## src/rtl/mem_arb_pkg.sv

```systemverilog
//------------------------------------------------------------------------------
// mem_arb_pkg
// Shared types and constants for the unified I/D memory arbiter.
//   mem_arb_state_t : arbiter FSM states (IDLE, WAIT_I, WAIT_D)
//   mem_arb_owner_t : owner of a granted transaction (OWN_I, OWN_D)
//   BE_FULL         : byte-enable pattern presented on every read
//   STREAK_W        : width of the starvation streak counter
//   selectOwner     : priority decision between the two requesters
//------------------------------------------------------------------------------
package mem_arb_pkg;

  typedef enum logic [1:0] {
    IDLE   = 2'd0,
    WAIT_I = 2'd1,
    WAIT_D = 2'd2
  } mem_arb_state_t;

  typedef enum logic {
    OWN_I = 1'b0,
    OWN_D = 1'b1
  } mem_arb_owner_t;

  localparam logic [3:0] BE_FULL = 4'hF;

  localparam int unsigned STREAK_W = 4;

  // D wins unless both ports request and the starvation guard is tripped.
  // Only meaningful when at least one request is present.
  function automatic mem_arb_owner_t selectOwner(input logic iReq,
                                                 input logic dReq,
                                                 input logic guardHit);
    mem_arb_owner_t owner;
    owner = OWN_I;
    if (dReq && !(iReq && guardHit)) begin
      owner = OWN_D;
    end
    return owner;
  endfunction

endpackage : mem_arb_pkg

```

## src/rtl/arb_starve_ctr.sv

```systemverilog
//------------------------------------------------------------------------------
// arb_starve_ctr
// Saturating streak counter for the arbiter's starvation guard. Counts D
// grants issued while the fetch port was also waiting; any I grant clears it.
// Only instantiated when MEM_ARB_STARVE_GUARD_EN is defined.
//
// Ports:
//   clk    : clock, rising edge
//   reset  : synchronous active-high reset, clears the streak
//   incEn  : a D grant was issued this cycle while i_req was high
//   clrEn  : an I grant was issued this cycle (wins over incEn)
//   streak : current streak, saturates at LIMIT
//------------------------------------------------------------------------------
module arb_starve_ctr
  import mem_arb_pkg::*;
#(
  parameter int unsigned LIMIT = 4
) (
  input  logic                clk,
  input  logic                reset,
  input  logic                incEn,
  input  logic                clrEn,
  output logic [STREAK_W-1:0] streak
);

  localparam logic [STREAK_W-1:0] LIMIT_VAL = STREAK_W'(LIMIT);

  // Streak register: clear on I grant, count D-over-I grants up to LIMIT.
  always_ff @(posedge clk) begin
    if (reset) begin
      streak <= '0;
    end else if (clrEn) begin
      streak <= '0;
    end else if (incEn && (streak != LIMIT_VAL)) begin
      streak <= streak + STREAK_W'(1);
    end
  end

endmodule : arb_starve_ctr

```

## src/rtl/mem_arbiter.sv

```systemverilog
//------------------------------------------------------------------------------
// mem_arbiter
// Shares a single-port unified memory between the fetch (I) and memory-stage
// (D) ports. One transaction is outstanding at a time; the response is routed
// only to the port that owns it. D has priority over I.
//
// Build option:
//   MEM_ARB_STARVE_GUARD_EN : when defined, after STARVE_LIMIT consecutive D
//                             grants with I waiting, the next contested IDLE
//                             cycle is given to I. Undefined: D always wins.
//
// Parameters:
//   DATA_WIDTH   : address and data width
//   STARVE_LIMIT : D-grant streak that forces an I grant (1..15)
//
// Ports:
//   clk, reset                 : clock, synchronous active-high reset
//   i_req, i_addr              : fetch read request (held until i_gnt)
//   i_gnt, i_rvalid, i_rdata   : fetch accept / response
//   d_req, d_we, d_be,
//   d_addr, d_wdata            : data request (held until d_gnt)
//   d_gnt, d_rvalid, d_rdata   : data accept / response (store ack on rvalid)
//   mem_req, mem_we, mem_be,
//   mem_addr, mem_wdata        : request to the memory macro
//   mem_rvalid, mem_rdata      : one completion pulse per accepted request
//
// Grants and response strobes are combinational: a request seen in IDLE is
// granted in the same cycle and a completion is forwarded in the cycle it
// arrives. All of them are forced low while reset is asserted.
//------------------------------------------------------------------------------
module mem_arbiter
  import mem_arb_pkg::*;
#(
  parameter int unsigned DATA_WIDTH   = 32,
  parameter int unsigned STARVE_LIMIT = 4
) (
  input  logic                  clk,
  input  logic                  reset,
  // fetch port
  input  logic                  i_req,
  input  logic [DATA_WIDTH-1:0] i_addr,
  output logic                  i_gnt,
  output logic                  i_rvalid,
  output logic [DATA_WIDTH-1:0] i_rdata,
  // data port
  input  logic                  d_req,
  input  logic                  d_we,
  input  logic [3:0]            d_be,
  input  logic [DATA_WIDTH-1:0] d_addr,
  input  logic [DATA_WIDTH-1:0] d_wdata,
  output logic                  d_gnt,
  output logic                  d_rvalid,
  output logic [DATA_WIDTH-1:0] d_rdata,
  // memory side
  output logic                  mem_req,
  output logic                  mem_we,
  output logic [3:0]            mem_be,
  output logic [DATA_WIDTH-1:0] mem_addr,
  output logic [DATA_WIDTH-1:0] mem_wdata,
  input  logic                  mem_rvalid,
  input  logic [DATA_WIDTH-1:0] mem_rdata
);

  mem_arb_state_t state;
  mem_arb_state_t nextState;
  mem_arb_owner_t winner;
  logic           guardHit;

  //----------------------------------------------------------------------------
  // Starvation guard
  //----------------------------------------------------------------------------
`ifdef MEM_ARB_STARVE_GUARD_EN
  logic [STREAK_W-1:0] streak;

  arb_starve_ctr #(
    .LIMIT (STARVE_LIMIT)
  ) uStarveCtr (
    .clk    (clk),
    .reset  (reset),
    .incEn  (d_gnt & i_req),
    .clrEn  (i_gnt),
    .streak (streak)
  );

  assign guardHit = (streak == STREAK_W'(STARVE_LIMIT));
`else
  // No counter in this build; the legal range 1..15 makes this constant 0.
  assign guardHit = (STARVE_LIMIT == 0);
`endif

  assign winner = selectOwner(i_req, d_req, guardHit);

  // Read data is a straight pass-through, qualified only by the rvalid strobes.
  assign i_rdata = mem_rdata;
  assign d_rdata = mem_rdata;

  //----------------------------------------------------------------------------
  // State register
  //----------------------------------------------------------------------------
  always_ff @(posedge clk) begin
    if (reset) begin
      state <= IDLE;
    end else begin
      state <= nextState;
    end
  end

  //----------------------------------------------------------------------------
  // Next state, grants, memory request mux and response routing
  //----------------------------------------------------------------------------
  always_comb begin
    nextState = state;
    i_gnt     = 1'b0;
    d_gnt     = 1'b0;
    i_rvalid  = 1'b0;
    d_rvalid  = 1'b0;
    mem_req   = 1'b0;
    mem_we    = 1'b0;
    mem_be    = '0;
    mem_addr  = '0;
    mem_wdata = '0;

    if (!reset) begin
      unique case (state)
        IDLE: begin
          // A stray mem_rvalid here is ignored on purpose.
          if (i_req || d_req) begin
            mem_req = 1'b1;
            if (winner == OWN_D) begin
              d_gnt     = 1'b1;
              mem_we    = d_we;
              mem_be    = d_we ? d_be : BE_FULL;
              mem_addr  = d_addr;
              mem_wdata = d_wdata;
              nextState = WAIT_D;
            end else begin
              i_gnt     = 1'b1;
              mem_be    = BE_FULL;
              mem_addr  = i_addr;
              nextState = WAIT_I;
            end
          end
        end

        // No new grant in a completion cycle; the next one starts from IDLE.
        WAIT_I: begin
          if (mem_rvalid) begin
            i_rvalid  = 1'b1;
            nextState = IDLE;
          end
        end

        WAIT_D: begin
          if (mem_rvalid) begin
            d_rvalid  = 1'b1;
            nextState = IDLE;
          end
        end

        default: nextState = IDLE;
      endcase
    end
  end

endmodule : mem_arbiter

```

## config.mk

```make
export PLATFORM = ihp-sg13g2
export DESIGN_NAME = mem_arbiter
export DESIGN_NICKNAME = d
export VERILOG_FILES = /design/src/rtl/mem_arb_pkg.sv /design/src/rtl/arb_starve_ctr.sv /design/src/rtl/mem_arbiter.sv
export SDC_FILE = /design/constraint.sdc
export NUM_CORES = 1
export LEC_CHECK = 0
export BUFFER_PORTS_ARGS = -buffer_cell sg13g2_buf_2
export CAP_MARGIN = 20
export CORE_ASPECT_RATIO = 1.5
export CORE_MARGIN = 25
export CORE_UTILIZATION = 29
export DETAILED_ROUTE_END_ITERATION = 7
export GPL_TIMING_DRIVEN = 0
export PLACE_DENSITY = 0.9
export RECOVER_POWER = 50
export SLEW_MARGIN = 20
export SYNTH_ARGS = -nofsm -noshare
export SYNTH_HDL_FRONTEND = slang
export SYNTH_HIERARCHICAL = 1
export SYNTH_SLANG_ARGS = --single-unit
```

## constraint.sdc

```tcl
create_clock -name clk -period 1.24 [get_ports clk]
set_clock_uncertainty 0.1 [all_clocks]
set_input_delay 0.248 -clock clk [delete_from_list [all_inputs] [get_ports clk]]
set_output_delay 0.248 -clock clk [all_outputs]
set_load 0.1 [all_outputs]
```

Yosys cells after proc, flatten, opt, wreduce, memory -nomap -nowiden:

Index checks and enable logic that the tools add are counted.

* register bits after elaboration: 2
* latch bits: 0
* memory bits (writable): 0
* memory bits (read-only): 0
* bits of input ports: 138
* logic and storage cells: 47
* memories: 0

* add/subtract/negate cells: 0
* multipliers: 0
* div/mod/pow operators: 0
* order comparisons: 0
* equality and inequality tests: 4
* shifts and indexed selects: 0
* mux-type cells: 38
* bitwise logic cells: 0
* reduce and logical (&&, ||, !) cells: 4

Operators by type and width (number)
* two-way mux 32 bit: 8
* two-way mux 1 bit: 21
* two-way mux 4 bit: 5
* two-way mux 2 bit: 3
* one-hot mux 2 bit (2 select lines): 1
* equality test 2 x 1 -> 1 bit (second input constant): 1
* equality test 2 bit (second input constant): 1
* zero test 2 bit: 1
* != test 2 x 1 -> 1 bit (second input constant): 1
* != test 2 bit (second input constant): 1
* AND reduction 2 bit: 1
* OR reduction 2 bit: 1
* logical OR 1 bit: 1

Longest topological paths before layout:

Gate-level depths: netlist of the first run.

* depth after elaboration: 5
* mapped depth: 5
* gate-level depth less buffers: 3

Worst setup path before layout of the first run:

No wires, ideal clock.

* kind: input to output
* start point: input port mem_rvalid
* end point: output port d_rvalid
* arrival: 1.237 ns
* slack: -0.345 ns
* cell stages on the path: 2
* path buffers: 0
* path through: nand2_1 -> nor3_1

* cells in the longest elaborated chain, start to end: 3

Ends and longest elaborated chain
* start, declared: RTL line mem_arbiter.sv:60 `input logic mem_rvalid,`
* two-way mux 1 bit: RTL line mem_arbiter.sv:154 `if (mem_rvalid) begin`
* two-way mux 1 bit: RTL line mem_arbiter.sv:124 `unique case (state)`
* two-way mux 1 bit: RTL line mem_arbiter.sv:123 `if (!reset) begin`
* end, declared: RTL line mem_arbiter.sv:52 `output logic d_rvalid,`

No other way between the ends.

Worst setup path after layout of the first run:

* start point: register state[1]
* end point: output port mem_addr[30]

* cells in the longest elaborated chain, start to end: 3

Ends and longest elaborated chain
* start, declared: RTL line mem_arbiter.sv:64 `mem_arb_state_t state;`
* start signal, assigned: RTL line mem_arbiter.sv:104 `state <= nextState;`
* zero test 2 bit: RTL line mem_arbiter.sv:124
* two-way mux 32 bit: RTL line mem_arbiter.sv:124
* two-way mux 32 bit: RTL line mem_arbiter.sv:123
* end, declared: RTL line mem_arbiter.sv:58 `output logic [DATA_WIDTH-1:0] mem_addr,`

No other way between the ends.

==> results of run 1 <==
logic make-up after synthesis:
logic type	after synthesis	share of synthesized area (%)
AOI/OAI and AO/OA	34	13.8
buffers and inverters	81	37.0
DFF	2	4.37
other	1	0.324
and+or+nand+nor	117	44.6
per-layer routing:
layer / part of all wire (%) / global-route usage (%)
Metal2: 53 / 32.6
Metal3: 40 / 17.7
Metal4: 7.3 / 0.545
Metal5: 0 / 0
per-stage QoR:
stage	hold WS (ps)	std cells
after detailed placement	226	492
after CTS	125	502
after floorplan	197	236
final	133	512
after global placement	223	478
after global routing	139	512
Yosys cell counts, drive strengths merged:
master	number	area, sq um
nor2b	33	299
dfrbpq	2	98.0
inv	1	5.44
nand2	2	14.5
and2	35	319
nand2b	1	9.07
nor2	41	298
buf	80	824
and3	1	12.7
nand3b	1	12.7
a21oi	32	290
tiehi	1	7.26
o21ai	2	18.1
nor3	3	34.5
cell type report:
cell class / count / area, sq um / area share, %
tie cells: 2 / 14.5 / 0.213
plain buffers: 80 / 900 / 13.2
inverters: 1 / 5.44 / 0.0797
multi-input cells: 151 / 1520 / 22.2
repair buffers: 273 / 4240 / 62.2
flip-flops and latches: 2 / 102 / 1.49
clock buffers: 3 / 43.5 / 0.638
worst max-delay path: cells and delay by family, from the launching register on:
family,cells,cell delay [ps]
AOI/OAI and AO/OA,1,110
buffers and inverters,5,510
DFF,1,180
and+or+nand+nor,2,200
report_power, final:
part	total (mW)	switching, mW	internal, mW
Sequential	0.0964	0.00202	0.0944
Clock	0.111	0.0240	0.0874
Combinational	1.81	1.12	0.688
how the worst max path moves through the flow:
stage                                     start             to  slack [ps]  depth (start not counted)
after global placement                    reset  mem_wdata[14]        -150                          7
after global routing      state[1]$_SDFFE_PP0P_   mem_addr[22]        -310                          8
after CTS                 state[1]$_SDFFE_PP0P_   mem_addr[24]        -160                          8
final                     state[1]$_SDFFE_PP0P_   mem_addr[30]        -260                          8
after detailed placement                  reset   mem_addr[10]        -600                          9
after floorplan                           reset    mem_addr[0]        -320                          5
what timing repair did:
item,4_1_cts,5_1_grt
hold buffers,0,0
endpoints found under the hold margin,0,0
pin swaps,40,16
setup endpoints to repair,71,73
setup buffers,7,11
gates resized for setup,207,38
==> flow_metrics.py, run 1 <==
metrics = {
    "clock_network": {
        "clk_pin_slew_ps": 20,
        "cts_htree_levels": 1,
        "tritoncts": "done",
        "cts_sinks": 2,
        "clkLatencyLatePin_ps": 150,
        "cts_root_buf": "buf_4",
        "cts_buffer_depth": 2,
        "cts_buffers": 3,
    },
    "synth": {
        "ys_types": 20,
        "seq_area_frac_synth_pct": 4.37,
        "synth-seq-cells": 2,
        "syn_inst": 235,
        "synth_area_sq_um": 2240,
        "synth.avg_cell_area_sq_um": 9.54,
        "synth-warning-count": 3,
    },
    "placement": {
        "place_area_sq_um": 4710,
        "port_buffers": 242,
        "gp_congestion": 0.630,
        "hpwl_mm": 13.9,
        "post-place-ws_ps": -596,
    },
    "cells_and_area": {
        "layout-drive-gt1-share_pct": 63.1,
        "fillers": 212,
        "top_regs": "state (2)",
        "largest_reg_flops": 2,
        "utilization_pct": 90.8,
        "syn2layout_area_growth_pct": 204,
        "top_register": "state",
        "final_common_cell": "buf_2",
        "diodes": 0,
        "nets": 652,
        "postLayoutCellArea_sq_um": 6830,
        "most-common-layout-cells": "buf_2, buf_1, buf_8, nor2_2, and2_2",
    },
    "power_and_ir_drop": {
        "power_density_nw_per_um2": 296,
        "finalPower_mw": 2.02,
        "vdd_ir_drop_max_mv": 2.62,
        "leakage_nw": 175,
    },
    "run_status": {
        "outcome": "complete, but fails checks",
        "failed_checks": "setup timing",
    },
    "detailed_routing": {
        "wl_metal2_mm": 11.1,
        "vias_per_cell": 5.40,
        "wl_metal3_mm": 8.32,
        "drtAntennaViolNets": 0,
        "wire_per_inst_microns": 40.9,
        "initialDrtViolationCount": 314,
        "wl_metal4_mm": 1.52,
        "wl_mm": 21.0,
        "vias": 2767,
        "drc": 0,
        "drt_first_pass_iters": 4,
    },
    "global_route": {
        "grt_pass1_wl_mm": 23.6,
        "grt_util_all_layers_pct": 12.3,
        "grt_max_degree": 9,
        "antenna_found_initial": 0,
        "grt_overflow": 0,
        "grt_pass1_vias": 2469,
    },
    "timing": {
        "finalHoldViolations": 0,
        "min_period_over_period_pct": 121,
        "slew_viol_final": 0,
        "finalSetupViolations": 71,
        "slew_headroom_pct": 82.4,
        "fin_crit_ps": 1500,
        "setup_slack_ps": -263,
        "worst_pin_slew_ps": 441,
        "fmax_ghz": 0.665,
        "fin_setup_tns_ps": -13040,
        "rsz0062_at_grt": "yes",
        "fanout_violations": 0,
    },
    "critical_path": {
        "critPathMaxStageDelay_ps": 180,
        "r2r_setup_slack_ps": 460,
        "crit_chain": "nor3_2 -> o21ai_1 -> buf_4 -> buf_16 -> buf_1 -> buf_8 -> nor2_2 -> buf_8",
        "cp-end-kind": "output pin",
        "crit_top_cell": "buf_8",
        "reg2reg_to": "state[0]$_SDFFE_PP0P_",
        "crit_type": "reg2out",
        "cp_slowest_cell": "dfrbpq_2",
        "reg2reg_depth": 4,
        "cp_data_arrival_time_ps": 1150,
        "r2r-start": "state[1]$_SDFFE_PP0P_",
        "worstPathMaxFanout": 6,
        "crit_path_start_kind": "flop",
        "crit_required_ps": 890,
    },
    "min_path": {
        "hp-start": "reset",
        "hold_depth": 2,
        "holdPathEnd": "state[1]$_SDFFE_PP0P_",
        "hold_class": "in2reg",
    },
    "die": {
        "initial_core_util_pct": 29.8,
        "chipWidth_microns": 122,
        "die-area_sq_um": 19200,
        "num_io_pins": 276,
        "core_sq_um": 7520,
        "die_y_microns": 158,
        "placementRows": 28,
        "taps": 0,
    },
    "flow_run": {
        "drv_cap": 0,
    },
}
Note: power is estimated with default switching activity, not from simulation.
==> inputs of run 2 (changes only) <==
--- a/config.mk
+++ b/config.mk
@@ -5,6 +5,7 @@
 export SDC_FILE = /design/constraint.sdc
 export NUM_CORES = 1
 export LEC_CHECK = 0
+export ABC_CLOCK_PERIOD_IN_PS = 1240
 export BUFFER_PORTS_ARGS = -buffer_cell sg13g2_buf_2
 export CAP_MARGIN = 20
 export CORE_ASPECT_RATIO = 1.5
@@ -12,9 +13,8 @@
 export CORE_UTILIZATION = 29
 export DETAILED_ROUTE_END_ITERATION = 7
 export GPL_TIMING_DRIVEN = 0
-export PLACE_DENSITY = 0.9
+export PLACE_DENSITY = 0.89
 export RECOVER_POWER = 50
-export SLEW_MARGIN = 20
 export SYNTH_ARGS = -nofsm -noshare
 export SYNTH_HDL_FRONTEND = slang
 export SYNTH_HIERARCHICAL = 1
==> flow_metrics.py, run 2 (synthesis gave the netlist of run 1 again) <==
metrics = {
    "timing": {
        "fanout_violations": 0,
        "whs_ps": 135,
        "min_period_over_period_pct": 117,
        "fin_setup_tns_ps": -11780,
        "setup_slack_ps": -211,
        "fmax_ghz": 0.689,
        "slew_viol_final": 0,
        "finalSetupViolations": 71,
        "slew_headroom_pct": 91.1,
        "fin_crit_ps": 1450,
        "finalHoldViolations": 0,
        "worst_pin_slew_ps": 224,
        "rsz0062_at_grt": "yes",
    },
    "placement": {
        "placed_cells": 492,
        "hpwl_mm": 13.7,
        "place_area_sq_um": 4710,
        "gp_congestion": 0.694,
        "post-place-ws_ps": -568,
        "port_buffers": 242,
    },
    "power_and_ir_drop": {
        "power_density_nw_per_um2": 296,
        "finalPower_mw": 1.98,
        "vdd_ir_drop_max_mv": 3.04,
        "leakage_nw": 187,
    },
    "cells_and_area": {
        "postLayoutCellArea_sq_um": 6680,
        "fillers": 183,
        "diodes": 0,
        "nets": 647,
        "top_regs": "state (2)",
        "layout-drive-gt1-share_pct": 69.6,
        "fin_cells": 507,
        "top_register": "state",
        "largest_reg_flops": 2,
        "final_common_cell": "buf_2",
        "most-common-layout-cells": "buf_2, buf_1, buf_8, nor2_2, and2_2",
        "syn2layout_area_growth_pct": 198,
        "utilization_pct": 88.8,
    },
    "detailed_routing": {
        "wl_metal4_mm": 1.30,
        "drt_first_pass_iters": 4,
        "vias": 2610,
        "drc": 0,
        "drtAntennaViolNets": 0,
        "vias_per_cell": 5.15,
        "wire_per_inst_microns": 37.4,
        "wl_metal2_mm": 9.41,
        "initialDrtViolationCount": 199,
        "wl_metal3_mm": 8.27,
        "wl_mm": 19.0,
        "dr.max_layer_used": "Metal4",
    },
    "clock_network": {
        "clkLatencyLatePin_ps": 150,
        "cts_sinks": 2,
        "cts_root_buf": "buf_4",
        "cts_buffers": 3,
        "cts_htree_levels": 1,
        "tritoncts": "done",
        "clk_pin_slew_ps": 20,
        "cts_buffer_depth": 2,
    },
    "die": {
        "initial_core_util_pct": 29.8,
        "chipWidth_microns": 122,
        "core_sq_um": 7520,
        "placementRows": 28,
        "die-area_sq_um": 19200,
        "die_y_microns": 158,
        "num_io_pins": 276,
        "taps": 0,
    },
    "critical_path": {
        "crit_required_ps": 890,
        "critPathMaxStageDelay_ps": 190,
        "worstPathMaxFanout": 5,
        "crit_chain": "nor3_2 -> and2_2 -> buf_8 -> buf_2 -> buf_8 -> and2_2 -> buf_16",
        "crit_path_start_kind": "flop",
        "cp-end-kind": "output pin",
        "cp_data_arrival_time_ps": 1100,
        "cp_slowest_cell": "dfrbpq_2",
        "crit_type": "reg2out",
    },
    "global_route": {
        "grt_max_degree": 9,
        "grt_pass1_vias": 2565,
        "antenna_found_initial": 0,
        "grt_util_all_layers_pct": 12.0,
        "grt_overflow": 0,
        "grt_pass1_wl_mm": 23.3,
    },
    "flow_run": {
        "drv_cap": 0,
    },
    "run_status": {
        "outcome": "complete, but fails checks",
        "failed_checks": "setup timing",
    },
    "min_path": {
        "hold_class": "in2reg",
    },
}
-- run 2: cell count changes in the layout (fill, tap and decap cells not counted), sizes merged --
cell,previous run,this run
buf,356,351
-- run 2: area by class of cell --
type	instances	area (sq um)	area share (%)
flip-flops and latches	2	102	1.52
plain buffers	80	849	12.7
inverters	1	10.9	0.163
clock buffers	3	43.5	0.652
repair buffers	268	4150	62.1
multi-input cells	151	1510	22.7
tie cells	2	14.5	0.217
-- run 2: worst paths after layout --
kind / from / end / slack, ps / cells past startpoint
setup / recovery: state[1]$_SDFFE_PP0P_ / mem_wdata[0] / -210 / 7
hold / removal: reset / state[1]$_SDFFE_PP0P_ / 130 / 2
setup reg to reg: state[1]$_SDFFE_PP0P_ / state[1]$_SDFFE_PP0P_ / 480 / 4
hold reg to reg: state[0]$_SDFFE_PP0P_ / state[1]$_SDFFE_PP0P_ / 320 / 2
-- run 2: where the power goes --
group	switching (mW)	internal, mW
combinational	1.10	0.663
clock	0.0278	0.0875
sequential	0.00218	0.0944
total	1.13	0.845
-- run 2: repair_timing --
action / 4_1_cts / 5_1_grt
setup buffers: 5 / 8
hold buffers: 0 / 0
setup endpoints to repair: 71 / 74
pin swaps: 36 / 17
resized for setup: 204 / 28
-- run 2: layer usage --
| metal | global-route usage (%) | up-vias |
|---|---|---|
| Metal1 | - | 1213 |
| Metal2 | 30.6 | 1243 |
| Metal3 | 18.3 | 154 |
| Metal4 | 0.718 | 0 |
| Metal5 | 0 | - |
-- run 2: worst max-delay path: cells and delay by family, from the launching register on --
| kind | cells | cell delay, ps |
|---|---|---|
| and+or+nand+nor | 3 | 410 |
| buffers and inverters | 4 | 360 |
| DFF | 1 | 190 |
==> inputs of run 3 (changes only) <==
==> constraint.sdc (replaced) <==
create_clock -name clk -period 1.24 [get_ports clk]
set_clock_uncertainty 0.1 [all_clocks]
set_input_delay 0.186 -clock clk [delete_from_list [all_inputs] [get_ports clk]]
set_output_delay 0.186 -clock clk [all_outputs]
set_load 0.1 [all_outputs]
==> flow_metrics.py, run 3 (synthesis gave the netlist of run 1 again) <==
metrics = {
    "run_status": {
        "outcome": "complete, but fails checks",
        "failed_checks": "setup timing",
    },
    "global_route": {
        "grt_util_all_layers_pct": 11.5,
        "grt_overflow": 0,
        "grt_pass1_vias": 2410,
        "grt_max_degree": 9,
        "antenna_found_initial": 0,
        "grt_pass1_wl_mm": 22.2,
    },
    "clock_network": {
        "cts_buffer_depth": 2,
        "tritoncts": "done",
        "cts_htree_levels": 1,
        "cts_buffers": 3,
        "clk_pin_slew_ps": 20,
        "clkLatencyLatePin_ps": 150,
        "cts_root_buf": "buf_4",
        "hold_buffers": 0,
        "cts_sinks": 2,
    },
    "placement": {
        "gp_congestion": 0.650,
        "post-place-ws_ps": -385,
        "port_buffers": 242,
        "place_area_sq_um": 4570,
        "hpwl_mm": 13.5,
    },
    "min_path": {
        "hold_class": "in2reg",
    },
    "detailed_routing": {
        "drt_first_pass_iters": 4,
        "vias_per_cell": 4.88,
        "wl_metal3_mm": 7.96,
        "initialDrtViolationCount": 170,
        "vias": 2474,
        "drc": 0,
        "wire_per_inst_microns": 34.5,
        "wl_metal4_microns": 678,
        "wl_mm": 17.5,
        "wl_metal2_mm": 8.87,
        "drtAntennaViolNets": 0,
    },
    "timing": {
        "fin_setup_tns_ps": -4110,
        "setup_slack_ps": -144,
        "finalSetupViolations": 63,
        "rsz0062_at_grt": "yes",
        "finalHoldViolations": 0,
        "worst_pin_slew_ps": 439,
        "fmax_ghz": 0.722,
        "slew_viol_final": 0,
        "min_period_over_period_pct": 112,
        "whs_ps": 115,
        "fin_crit_ps": 1380,
        "fanout_violations": 0,
        "slew_headroom_pct": 82.5,
    },
    "die": {
        "die_y_microns": 158,
        "taps": 0,
        "initial_core_util_pct": 29.8,
        "core_sq_um": 7520,
        "die-area_sq_um": 19200,
        "placementRows": 28,
        "num_io_pins": 276,
        "chipWidth_microns": 122,
    },
    "cells_and_area": {
        "fillers": 281,
        "largest_reg_flops": 2,
        "final_common_cell": "buf_2",
        "syn2layout_area_growth_pct": 182,
        "top_register": "state",
        "nets": 647,
        "top_regs": "state (2)",
        "most-common-layout-cells": "buf_2, buf_1, buf_8, nor2_2, nor2b_1",
        "layout-drive-gt1-share_pct": 57.2,
        "multi_input_area_sq_um": 1470,
        "postLayoutCellArea_sq_um": 6330,
        "final-seq-area_sq_um": 102,
        "diodes": 0,
    },
    "critical_path": {
        "crit_path_start_kind": "flop",
        "cp_slowest_cell": "dfrbpq_2",
        "worstPathMaxFanout": 7,
        "crit_top_cell": "buf_16",
        "crit_required_ps": 950,
        "cp-end-kind": "output pin",
        "crit_chain": "nor3_2 -> o21ai_1 -> buf_4 -> buf_16 -> buf_1 -> buf_16 -> nor2_2 -> buf_8",
        "critPathMaxStageDelay_ps": 180,
        "cp_data_arrival_time_ps": 1100,
        "crit_type": "reg2out",
    },
    "power_and_ir_drop": {
        "vdd_ir_drop_max_mv": 2.82,
        "leakage_nw": 184,
        "power_density_nw_per_um2": 302,
    },
    "flow_run": {
        "drv_cap": 0,
    },
}
## run 3: cell count changes in the layout (fill, tap and decap cells not counted), moves of 2 or more
cell    delta
nor2_1     +2
nor2_2     -2
buf_16     -7
buf_8      +2
buf_1     +42
and2_1    +18
and2_2    -18
buf_2     -36
## run 3: timing repair
action | 4_1_cts | 5_1_grt
endpoints found under the hold margin | 0 | 0
pin swaps | 49 | 14
setup buffers | 3 | 9
endpoints found under the setup margin | 71 | 71
resized for setup | 206 | 29
## run 3: critical path: cells and delay by family (launching register included)
family	cells	cell delay, ps
AO/OA/AOI/OAI	1	70
AND/OR/NAND/NOR	2	180
flip-flops	1	180
buffers and inverters	5	510
## run 3: path summary, 6_finish.rpt
check	cells past startpoint	endpoint	slack (ps)	start
worst min-delay path	2	state[1]$_SDFFE_PP0P_	110	reset
worst max-delay path	8	mem_be[0]	-140	state[0]$_SDFFE_PP0P_
worst min register to register	2	state[1]$_SDFFE_PP0P_	310	state[0]$_SDFFE_PP0P_
worst max register to register	4	state[1]$_SDFFE_PP0P_	490	state[1]$_SDFFE_PP0P_
## run 3: cell type report
type / count / share of cell area, %
flip-flops and latches: 2 / 1.60
tie cells: 2 / 0.229
inverters: 1 / 0.286
plain buffers: 80 / 14.0
clock buffers: 3 / 0.687
repair buffers: 268 / 60.0
multi-input cells: 151 / 23.2
## run 3: metrics by stage
stage / cells / total power, mW / util [%]
after floorplan: 236 / 1.11 / -
after global placement: 478 / 1.42 / 59.4
after detailed placement: 492 / 1.44 / 60.8
after CTS: 498 / 1.85 / 81.4
after global routing: 507 / 1.98 / 84.2
final: 507 / 1.92 / 84.2
## run 3: metal layers
metal | share of wire, % | vias up | track usage (%)
Metal4 | 3.9 | 0 | 0.644
Metal3 | 45 | 110 | 17.8
Metal5 | 0 | - | 0
Metal2 | 51 | 1148 | 28.8
Metal1 | - | 1216 | -
## run 3: where the power goes
group / internal, mW / total, mW / switching, mW
clock: 0.0874 / 0.110 / 0.0230
sequential: 0.0944 / 0.0964 / 0.00202
combinational: 0.625 / 1.71 / 1.08
